`config.mk`:
```
export PLATFORM = asap7
export DESIGN_NAME = xadc_drp_sequencer
export DESIGN_NICKNAME = d
export VERILOG_FILES = /design/src/rtl/xadc_drp_sequencer.sv
export SDC_FILE = /design/constraint.sdc
export NUM_CORES = 1
export LEC_CHECK = 0
export BUFFER_PORTS_ARGS = -buffer_cell BUFx2_ASAP7_75t_R
export CAP_MARGIN = 0
export CORE_MARGIN = 1.5
export CORE_UTILIZATION = 25
export CORNER = WC
export DETAILED_ROUTE_END_ITERATION = 8
export PLACE_DENSITY = 0.52
export RECOVER_POWER = 50
export SLEW_MARGIN = 20
export SYNTH_ARGS = -nofsm -noshare
export SYNTH_HDL_FRONTEND = slang
export SYNTH_SLANG_ARGS = --single-unit
```
`constraint.sdc`:
```
# times in ps, capacitances in fF
create_clock -name clk -period 590 [get_ports clk]
set_input_delay 118 -clock clk [delete_from_list [all_inputs] [get_ports clk]]
set_output_delay 118 -clock clk [all_outputs]
set_load 5 [all_outputs]
```
`src/rtl/xadc_drp_sequencer.sv`:
```
// Round-robin XADC DRP read sequencer: one aux-channel read per end-of-conversion.
// Define XADC_SEQ_AVG_EN to average 16 reads per channel before publishing.
module xadc_drp_sequencer #(
    parameter logic [6:0] ADDR0   = 7'h1E,
    parameter logic [6:0] ADDR1   = 7'h17,
    parameter logic [6:0] ADDR2   = 7'h1F,
    parameter logic [6:0] ADDR3   = 7'h16,
    parameter logic [7:0] TIMEOUT = 8'd255
) (
    input  logic        clk,
    input  logic        rst_n,
    input  logic [3:0]  ch_en,
    input  logic        eoc,
    output logic        drp_den,
    output logic [6:0]  drp_daddr,
    input  logic [15:0] drp_do,
    input  logic        drp_drdy,
    output logic [47:0] sample_flat,
    output logic [3:0]  sample_valid,
    output logic [1:0]  cur_ch,
    output logic        busy,
    output logic        timeout_err
);

    typedef enum logic [1:0] {
        S_IDLE,
        S_ISSUE,
        S_WAIT
    } state_t;

    state_t      state, state_n;
    logic [1:0]  ptr;
    logic [1:0]  sel;
    logic [7:0]  timer;
    logic [11:0] s [4];
    logic        load, rd_done, tmo;
    logic        unused_lo;

    assign unused_lo   = ^drp_do[3:0];
    assign sample_flat = {s[3], s[2], s[1], s[0]};

    function automatic logic [6:0] addr_of(input logic [1:0] c);
        logic [6:0] a;
        unique case (c)
            2'd0:    a = ADDR0;
            2'd1:    a = ADDR1;
            2'd2:    a = ADDR2;
            default: a = ADDR3;
        endcase
        return a;
    endfunction

    // First enabled channel at or after ptr, wrapping
    always_comb begin
        logic       found;
        logic [1:0] idx;
        sel   = ptr;
        found = 1'b0;
        for (int k = 0; k < 4; k++) begin
            idx = ptr + 2'(k);
            if (!found && ch_en[idx]) begin
                sel   = idx;
                found = 1'b1;
            end
        end
    end

    always_ff @(posedge clk or negedge rst_n) begin
        if (!rst_n) state <= S_IDLE;
        else        state <= state_n;
    end

    always_comb begin
        state_n = state;
        drp_den = 1'b0;
        busy    = 1'b0;
        load    = 1'b0;
        rd_done = 1'b0;
        tmo     = 1'b0;
        unique case (state)
            S_IDLE: begin
                if (eoc && |ch_en) begin
                    load    = 1'b1;
                    state_n = S_ISSUE;
                end
            end
            S_ISSUE: begin
                drp_den = 1'b1;
                busy    = 1'b1;
                state_n = S_WAIT;
            end
            S_WAIT: begin
                busy = 1'b1;
                if (drp_drdy) begin
                    rd_done = 1'b1;
                    state_n = S_IDLE;
                end else if (timer == TIMEOUT) begin
                    tmo     = 1'b1;
                    state_n = S_IDLE;
                end
            end
            default: state_n = S_IDLE;
        endcase
    end

`ifdef XADC_SEQ_AVG_EN
    logic [15:0] acc [4];
    logic [3:0]  cnt [4];
    logic [15:0] acc_sum [4];

    always_comb begin
        for (int i = 0; i < 4; i++)
            acc_sum[i] = acc[i] + {4'd0, drp_do[15:4]};
    end
`endif

    always_ff @(posedge clk or negedge rst_n) begin
        if (!rst_n) begin
            ptr          <= 2'd0;
            cur_ch       <= 2'd0;
            drp_daddr    <= ADDR0;
            timer        <= 8'd0;
            timeout_err  <= 1'b0;
            sample_valid <= 4'd0;
            for (int i = 0; i < 4; i++) begin
                s[i] <= 12'd0;
`ifdef XADC_SEQ_AVG_EN
                acc[i] <= 16'd0;
                cnt[i] <= 4'd0;
`endif
            end
        end else begin
            if (load) begin
                cur_ch    <= sel;
                drp_daddr <= addr_of(sel);
            end
            if (state == S_ISSUE)     timer <= 8'd0;
            else if (state == S_WAIT) timer <= timer + 8'd1;
            if (rd_done || tmo) ptr <= cur_ch + 2'd1;
            if (tmo) timeout_err <= 1'b1;
            for (int i = 0; i < 4; i++) begin
                sample_valid[i] <= 1'b0;
                // Disable wins over an in-flight result
                if (!ch_en[i]) begin
                    s[i] <= 12'd0;
`ifdef XADC_SEQ_AVG_EN
                    acc[i] <= 16'd0;
                    cnt[i] <= 4'd0;
`endif
                end else if (rd_done && cur_ch == 2'(i)) begin
`ifdef XADC_SEQ_AVG_EN
                    if (cnt[i] == 4'hF) begin
                        s[i]            <= acc_sum[i][15:4];
                        sample_valid[i] <= 1'b1;
                        acc[i]          <= 16'd0;
                        cnt[i]          <= 4'd0;
                    end else begin
                        acc[i] <= acc_sum[i];
                        cnt[i] <= cnt[i] + 4'd1;
                    end
`else
                    s[i]            <= drp_do[15:4];
                    sample_valid[i] <= 1'b1;
`endif
                end
`ifdef XADC_SEQ_AVG_EN
                else if (tmo && cur_ch == 2'(i)) begin
                    acc[i] <= 16'd0;
                    cnt[i] <= 4'd0;
                end
`endif
            end
        end
    end

endmodule

```
==> impl_metrics.env, run 1 <==
export IMPL_hold_viol=0
export IMPL_cts_path_max_buffers=2
export IMPL_grt_max_degree=38
export IMPL_synthArstFlopShare_pct=100
export IMPL_yosys_top_cells_count="DFFASRHQNx1, INVx1, NAND2x1"
export IMPL_tightest_slew_ps=257
export IMPL_fmax_ghz=1.95
export IMPL_critPathRequiredTime_ps=472
export IMPL_numCtsBuffers=9
export IMPL_grt_ovfl_total=0
export IMPL_path_clk_slew_ps=32
export IMPL_core_area_sq_um=209
export IMPL_reg2reg_from="state[0]"
export IMPL_rows=53
export IMPL_syn_area_sq_um=53.8
export IMPL_post_cts_setup_buffers=0
export IMPL_ys_ff_latch=69
export IMPL_cp_slowest_cell="DFFASRHQNx1"
export IMPL_path_cells="INVx1, AND2x2, BUFx2"
export IMPL_leakage_nw=650
export IMPL_nets=506
export IMPL_die_h_um=17.7
export IMPL_synth_top_area_cell="DFFASRHQNx1"
export IMPL_initial_core_util_pct=25.7
export IMPL_grt_pass1_vias=3301
export IMPL_clock_skew_ps=4.94
export IMPL_r2r_setup_slack_ps=132
export IMPL_clock_sinks=69
export IMPL_routabilityCongestion=0.523
export IMPL_drt_initial_drc_count=63
export IMPL_io_pins=88
export IMPL_start_kind="register"
export IMPL_critical_path_buf_inv_count=2
export IMPL_grt_usage_pct=4.75
export IMPL_firstDrtPassIters=3
export IMPL_critPathKind="reg -> out"
export IMPL_multi_input_area_sq_um=17.7
export IMPL_cts_tree="done"
export IMPL_relSlewSlack_pct=19.6
export IMPL_synth_cell_types=29
export IMPL_crit_end="drp_den"
export IMPL_synth_seq_area_share_pct=48.6
export IMPL_startpoint="state[0]"
export IMPL_synthTopCellsByArea="DFFASRHQNx1, OA211x2, NAND2x1"
export IMPL_cp_end_kind="output port"
export IMPL_fin_crit_sh_pct=86.8
export IMPL_seqCellArea_sq_um=26.2
export IMPL_arrival_ps=394
export IMPL_ir_worst_vdd_v=0.00108
export IMPL_layout_drive_gt1_share_pct=34.7
export IMPL_drv_cap=0
export IMPL_htree_num_levels=3
export IMPL_status="finished, final reports clean"
export IMPL_max_stage_delay_ps=120
export IMPL_num_vias=3625
export IMPL_critPathTopFamily="buffers and inverters"
export IMPL_maxSlewViolCount=0
export IMPL_drc_errors=0
export IMPL_syn2layout_area_growth_pct=14.1
export IMPL_holdBufCountCts=0
export IMPL_synth_avg_cell_area_sq_um=0.136
export IMPL_min_period_ps=512
export IMPL_setup_violations_final=0
export IMPL_synth_main_ff_cell="DFFASRHQNx1"
export IMPL_ant_nets=0
export IMPL_ctsResizeCount=0
export IMPL_hpwl_um=879
export IMPL_die_area_sq_um=312
export IMPL_wl_um=1190
export IMPL_synthCells=394
export IMPL_rr_endpoint="sample_flat[19]"
export IMPL_reg2reg_depth=5
export IMPL_crit_cells=3
export IMPL_hold_class="in -> reg"
export IMPL_fillers=1037
export IMPL_root_buffer="BUFx4"
export IMPL_portBuffers=78
export IMPL_final_setup_tns_ps=0
export IMPL_ys_warn_count=1
export IMPL_path_max_fanout=11
export IMPL_clock_latency_ps=90
export IMPL_dp_cells=577
export IMPL_whs_ps=61.4
export IMPL_wl_per_cell_um=2.01
export IMPL_antennaDiodeCount=0
export IMPL_viasPerCell=6.11
export IMPL_powerDensity_nw_per_um2=5190
export IMPL_grt_setup_unrepaired="false"
export IMPL_fin_cells=593
export IMPL_synth_top_area_share_pct=48.6
export IMPL_dieWidth_um=17.7
export IMPL_grt_pass1_wl_um=1820
-- power breakdown --
part           total (W)  internal (W)  switching (W)
Sequential      0.000115     0.0000956      0.0000193
Clock          0.0000803     0.0000428      0.0000375
Combinational   0.000123     0.0000526      0.0000701
-- layer usage --
metal  share of wire (%)  routed length [um]  up-vias  track usage (%)
M1                     -                   -     1313                -
M2                    40                 475     2042             10.9
M3                    45                 537      202             8.55
M4                   8.1                  96       68             1.45
M5                   6.8                  81        0             2.58
M6                     0                   0        0                0
M7                     0                   0        -                0
-- worst min path at each step --
stage / start / cells after the start / slack, ps / to
after detailed placement: timeout_err / 1 / 82 / timeout_err
after CTS: rst_n / 1 / 42 / sample_flat[5]
after global routing: drp_drdy / 3 / 56 / timeout_err
after floorplan: rst_n / 0 / 75 / drp_daddr[3]
after global placement: timeout_err / 1 / 82 / timeout_err
final: drp_drdy / 3 / 61 / timeout_err
-- per-stage QoR --
step | power [W] | area (sq um) | util, % | worst slack, ps
6_report | 0.000319 | 61.4 | 29.3 | 78.1
2_1_floorplan | 0.000228 | 56.9 | - | 168
3_3_place_gp | 0.000241 | 59.6 | 28.5 | 143
5_1_grt | 0.000333 | 61.4 | 29.3 | 55.7
4_1_cts | 0.000323 | 61.5 | 29.4 | 96.9
3_5_place_dp | 0.000242 | 59.6 | 28.5 | 141
-- kinds of logic after synthesis --
family,Yosys count,synth area share (%)
other,2,0.163
xor gates and xnor gates,4,1.19
DFF,69,48.6
and+or+nand+nor,86,14.3
AOI/OAI and AO/OA,81,17.3
buffers and inverters,152,18.4
-- flip-flops by register name, summed over array words and instances (netlist names) --
signal        count
sample_valid      4
timeout_err       1
drp_daddr         2
state             2
ptr               2
timer             8
sample_flat      48
cur_ch            2
-- worst register-to-register path, delay by kind of cell (launching register included) --
| family | cells | stage delay [ps] |
|---|---|---|
| and+or+nand+nor | 2 | 122 |
| buffers and inverters | 2 | 150 |
| DFF | 1 | 114 |
| AOI/OAI and AO/OA | 1 | 45 |
-- layout make-up --
| class | count | area share, % |
|---|---|---|
| tap | 106 | 5.04 |
| tie | 74 | 5.28 |
| timing repair buffer | 84 | 9.98 |
| sequential | 69 | 42.6 |
| clock inverter | 2 | 0.261 |
| clock buffer | 14 | 2.80 |
| inverter | 73 | 5.23 |
| multi-input combinational | 171 | 28.8 |
-- cells in the final DEF (no fill, tap or decap) --
cell,n
OR2x2,4
OAI22x1,1
OA21x2,5
OR4x1,5
DFFASRHQNx1,69
INVx2,1
TIELOx1,2
OAI21x1,7
INVx3,1
XOR2x2,3
BUFx8,3
AND3x1,2
OR3x1,9
BUFx10,1
NAND2x1,55
XNOR2x2,1
AO222x2,1
INVx1,72
INVx4,1
OR5x1,4
OA211x2,51
BUFx2,85
NOR2x1,4
AO22x1,3
AOI21x1,2
AND2x2,3
BUFx4,9
AO21x1,7
TIEHIx1,72
AO32x1,4
No activity file was read; power rests on OpenSTA's default activity.
==> run 2: changes to the inputs <==
==> constraint.sdc (replaced) <==
# times in ps, capacitances in fF
create_clock -name clk -period 590 [get_ports clk]
set_input_delay 59 -clock clk [delete_from_list [all_inputs] [get_ports clk]]
set_output_delay 59 -clock clk [all_outputs]
set_load 5 [all_outputs]
==> run 2 against run 1 <==
Net effect: combinational power hardly changed; highest routed layer unchanged; clock power is 2% lower; global-route usage is 0.068 points lower; die area stayed put.
==> impl_metrics.env, run 2 (synthesis results as in run 1) <==
export IMPL_path_clk_slew_ps=36
export IMPL_nets=509
export IMPL_viasPerCell=6.02
export IMPL_grt_ovfl_total=0
export IMPL_io_pins=88
export IMPL_worstHoldPathCells=2
export IMPL_grt_pass1_vias=3323
export IMPL_routabilityCongestion=0.525
export IMPL_grt_pass1_wl_um=1800
export IMPL_ir_worst_vdd_v=0.00111
export IMPL_initial_core_util_pct=25.7
export IMPL_cts_path_max_buffers=2
export IMPL_cts_tree="done"
export IMPL_critPathTopFamily="buffers and inverters"
export IMPL_final_setup_tns_ps=0
export IMPL_crit_cells=5
export IMPL_wl_um=1180
export IMPL_critical_path_buf_inv_count=2
export IMPL_critPathRequiredTime_ps=654
export IMPL_drt_initial_drc_count=71
export IMPL_start_kind="register"
export IMPL_grt_usage_pct=4.68
export IMPL_p_int_w=0.000187
export IMPL_core_area_sq_um=209
export IMPL_pwr_share_clk_pct=24.7
export IMPL_holdBufCountCts=2
export IMPL_max_stage_delay_ps=115
export IMPL_fillers=1000
export IMPL_layout_drive_gt1_share_pct=35.3
export IMPL_powerDensity_nw_per_um2=5150
export IMPL_firstDrtPassIters=4
export IMPL_maxSlewViolCount=0
export IMPL_path_max_fanout=25
export IMPL_hold_viol=0
export IMPL_drc_errors=0
export IMPL_reg2reg_depth=5
export IMPL_cp_end_kind="register"
export IMPL_fmax_ghz=2.18
export IMPL_status="finished, final reports clean"
export IMPL_grt_setup_unrepaired="false"
export IMPL_combPwrFrac_pct=39.0
export IMPL_clock_skew_ps=5.75
export IMPL_setup_violations_final=0
export IMPL_grt_max_degree=38
export IMPL_power_frac_seq_pct=36.3
export IMPL_min_period_ps=459
export IMPL_path_cells="INVx1, OR5x1, BUFx2, NAND2x1, OA211x2"
export IMPL_hpwl_um=881
export IMPL_fin_cells=596
export IMPL_syn2layout_area_growth_pct=14.4
export IMPL_switching_share_pct=40.8
export IMPL_relSlewSlack_pct=19.3
export IMPL_drv_cap=0
export IMPL_cp_slowest_cell="DFFASRHQNx1"
export IMPL_root_buffer="BUFx4"
export IMPL_die_h_um=17.7
export IMPL_largest_reg_flops=48
export IMPL_switchingPower_w=0.000129
export IMPL_rows=53
export IMPL_dp_cells=577
export IMPL_fin_crit_sh_pct=77.9
export IMPL_post_cts_setup_buffers=0
export IMPL_final_common_cell="BUFx2"
export IMPL_leakage_nw=653
export IMPL_clock_latency_ps=92
export IMPL_clock_sinks=69
export IMPL_hold_class="in -> reg"
export IMPL_most_common_layout_cells="BUFx2, TIEHIx1, INVx1, DFFASRHQNx1, NAND2x1"
export IMPL_antennaDiodeCount=0
export IMPL_tightest_slew_ps=258
export IMPL_die_area_sq_um=312
export IMPL_numCtsBuffers=9
export IMPL_num_vias=3588
export IMPL_htree_num_levels=3
export IMPL_dieWidth_um=17.7
export IMPL_wl_per_cell_um=1.98
export IMPL_critPathKind="reg -> reg"
export IMPL_ctsResizeCount=0
export IMPL_arrival_ps=523
export IMPL_portBuffers=78
export IMPL_ant_nets=0
## run 2: changes by cell type in the layout (fill, tap and decap cells not counted), sizes merged
cell	delta
BUF	+1
INV	+2
## run 2: final timing paths
kind                              from         endpoint  slack (ps)
max                           state[0]  sample_flat[18]         131
min                         drp_do[12]  sample_flat[20]          19
max reg2reg                   state[0]  sample_flat[18]         131
min reg2reg                timeout_err      timeout_err          84
max in group asynchronous        rst_n  sample_flat[22]         303
min in group asynchronous        rst_n   sample_flat[5]          48
## run 2: worst reg2reg max path: stages, from the launching register on
cell and delay, ps:
DFFASRHQNx1 115, INVx1 71, OR5x1 77, BUFx2 81
NAND2x1 43, OA211x2 44
## run 2: area by class of cell
class | count | area [sq um] | share of cell area [%]
Tie cell | 74 | 3.24 | 5.26
Inverter | 73 | 3.22 | 5.24
Sequential cell | 69 | 26.2 | 42.5
Clock buffer | 12 | 1.47 | 2.39
Tap cell | 106 | 3.09 | 5.02
Timing Repair Buffer | 87 | 6.34 | 10.3
Clock inverter | 4 | 0.350 | 0.569
Multi-Input combinational cell | 171 | 17.7 | 28.7
## run 2: metal layers
layer	routed length [um]	vias up	global-route usage [%]	share of wire [%]
M7	0	-	0	0
M6	0	0	0	0
M1	-	1319	-	-
M4	97	65	1.56	8.2
M2	465	2002	10.3	39
M5	71	0	2.49	6.0
M3	548	202	8.69	46
## run 2: per-stage QoR
step / total power [W] / instance area (sq um) / hold slack (ps) / utilization (%) / setup WS, ps
final: 0.000317 / 61.5 / 18.8 / 29.4 / 131
after detailed placement: 0.000242 / 59.6 / 83.6 / 28.5 / 148
after global routing: 0.000331 / 61.5 / 10.1 / 29.4 / 111
after floorplan: 0.000228 / 56.9 / 16.2 / - / 168
after CTS: 0.000322 / 61.6 / 2.68 / 29.4 / 143
after global placement: 0.000240 / 59.6 / 82.5 / 28.5 / 153
## run 2: power groups by stage
stage          Combinational [W]  Clock [W]  Sequential, W
2_1_floorplan           0.000117          0       0.000111
3_3_place_gp            0.000123          0       0.000117
3_5_place_dp            0.000124          0       0.000117
4_1_cts                 0.000125  0.0000810       0.000115
5_1_grt                 0.000130  0.0000843       0.000116
6_report                0.000124  0.0000784       0.000115
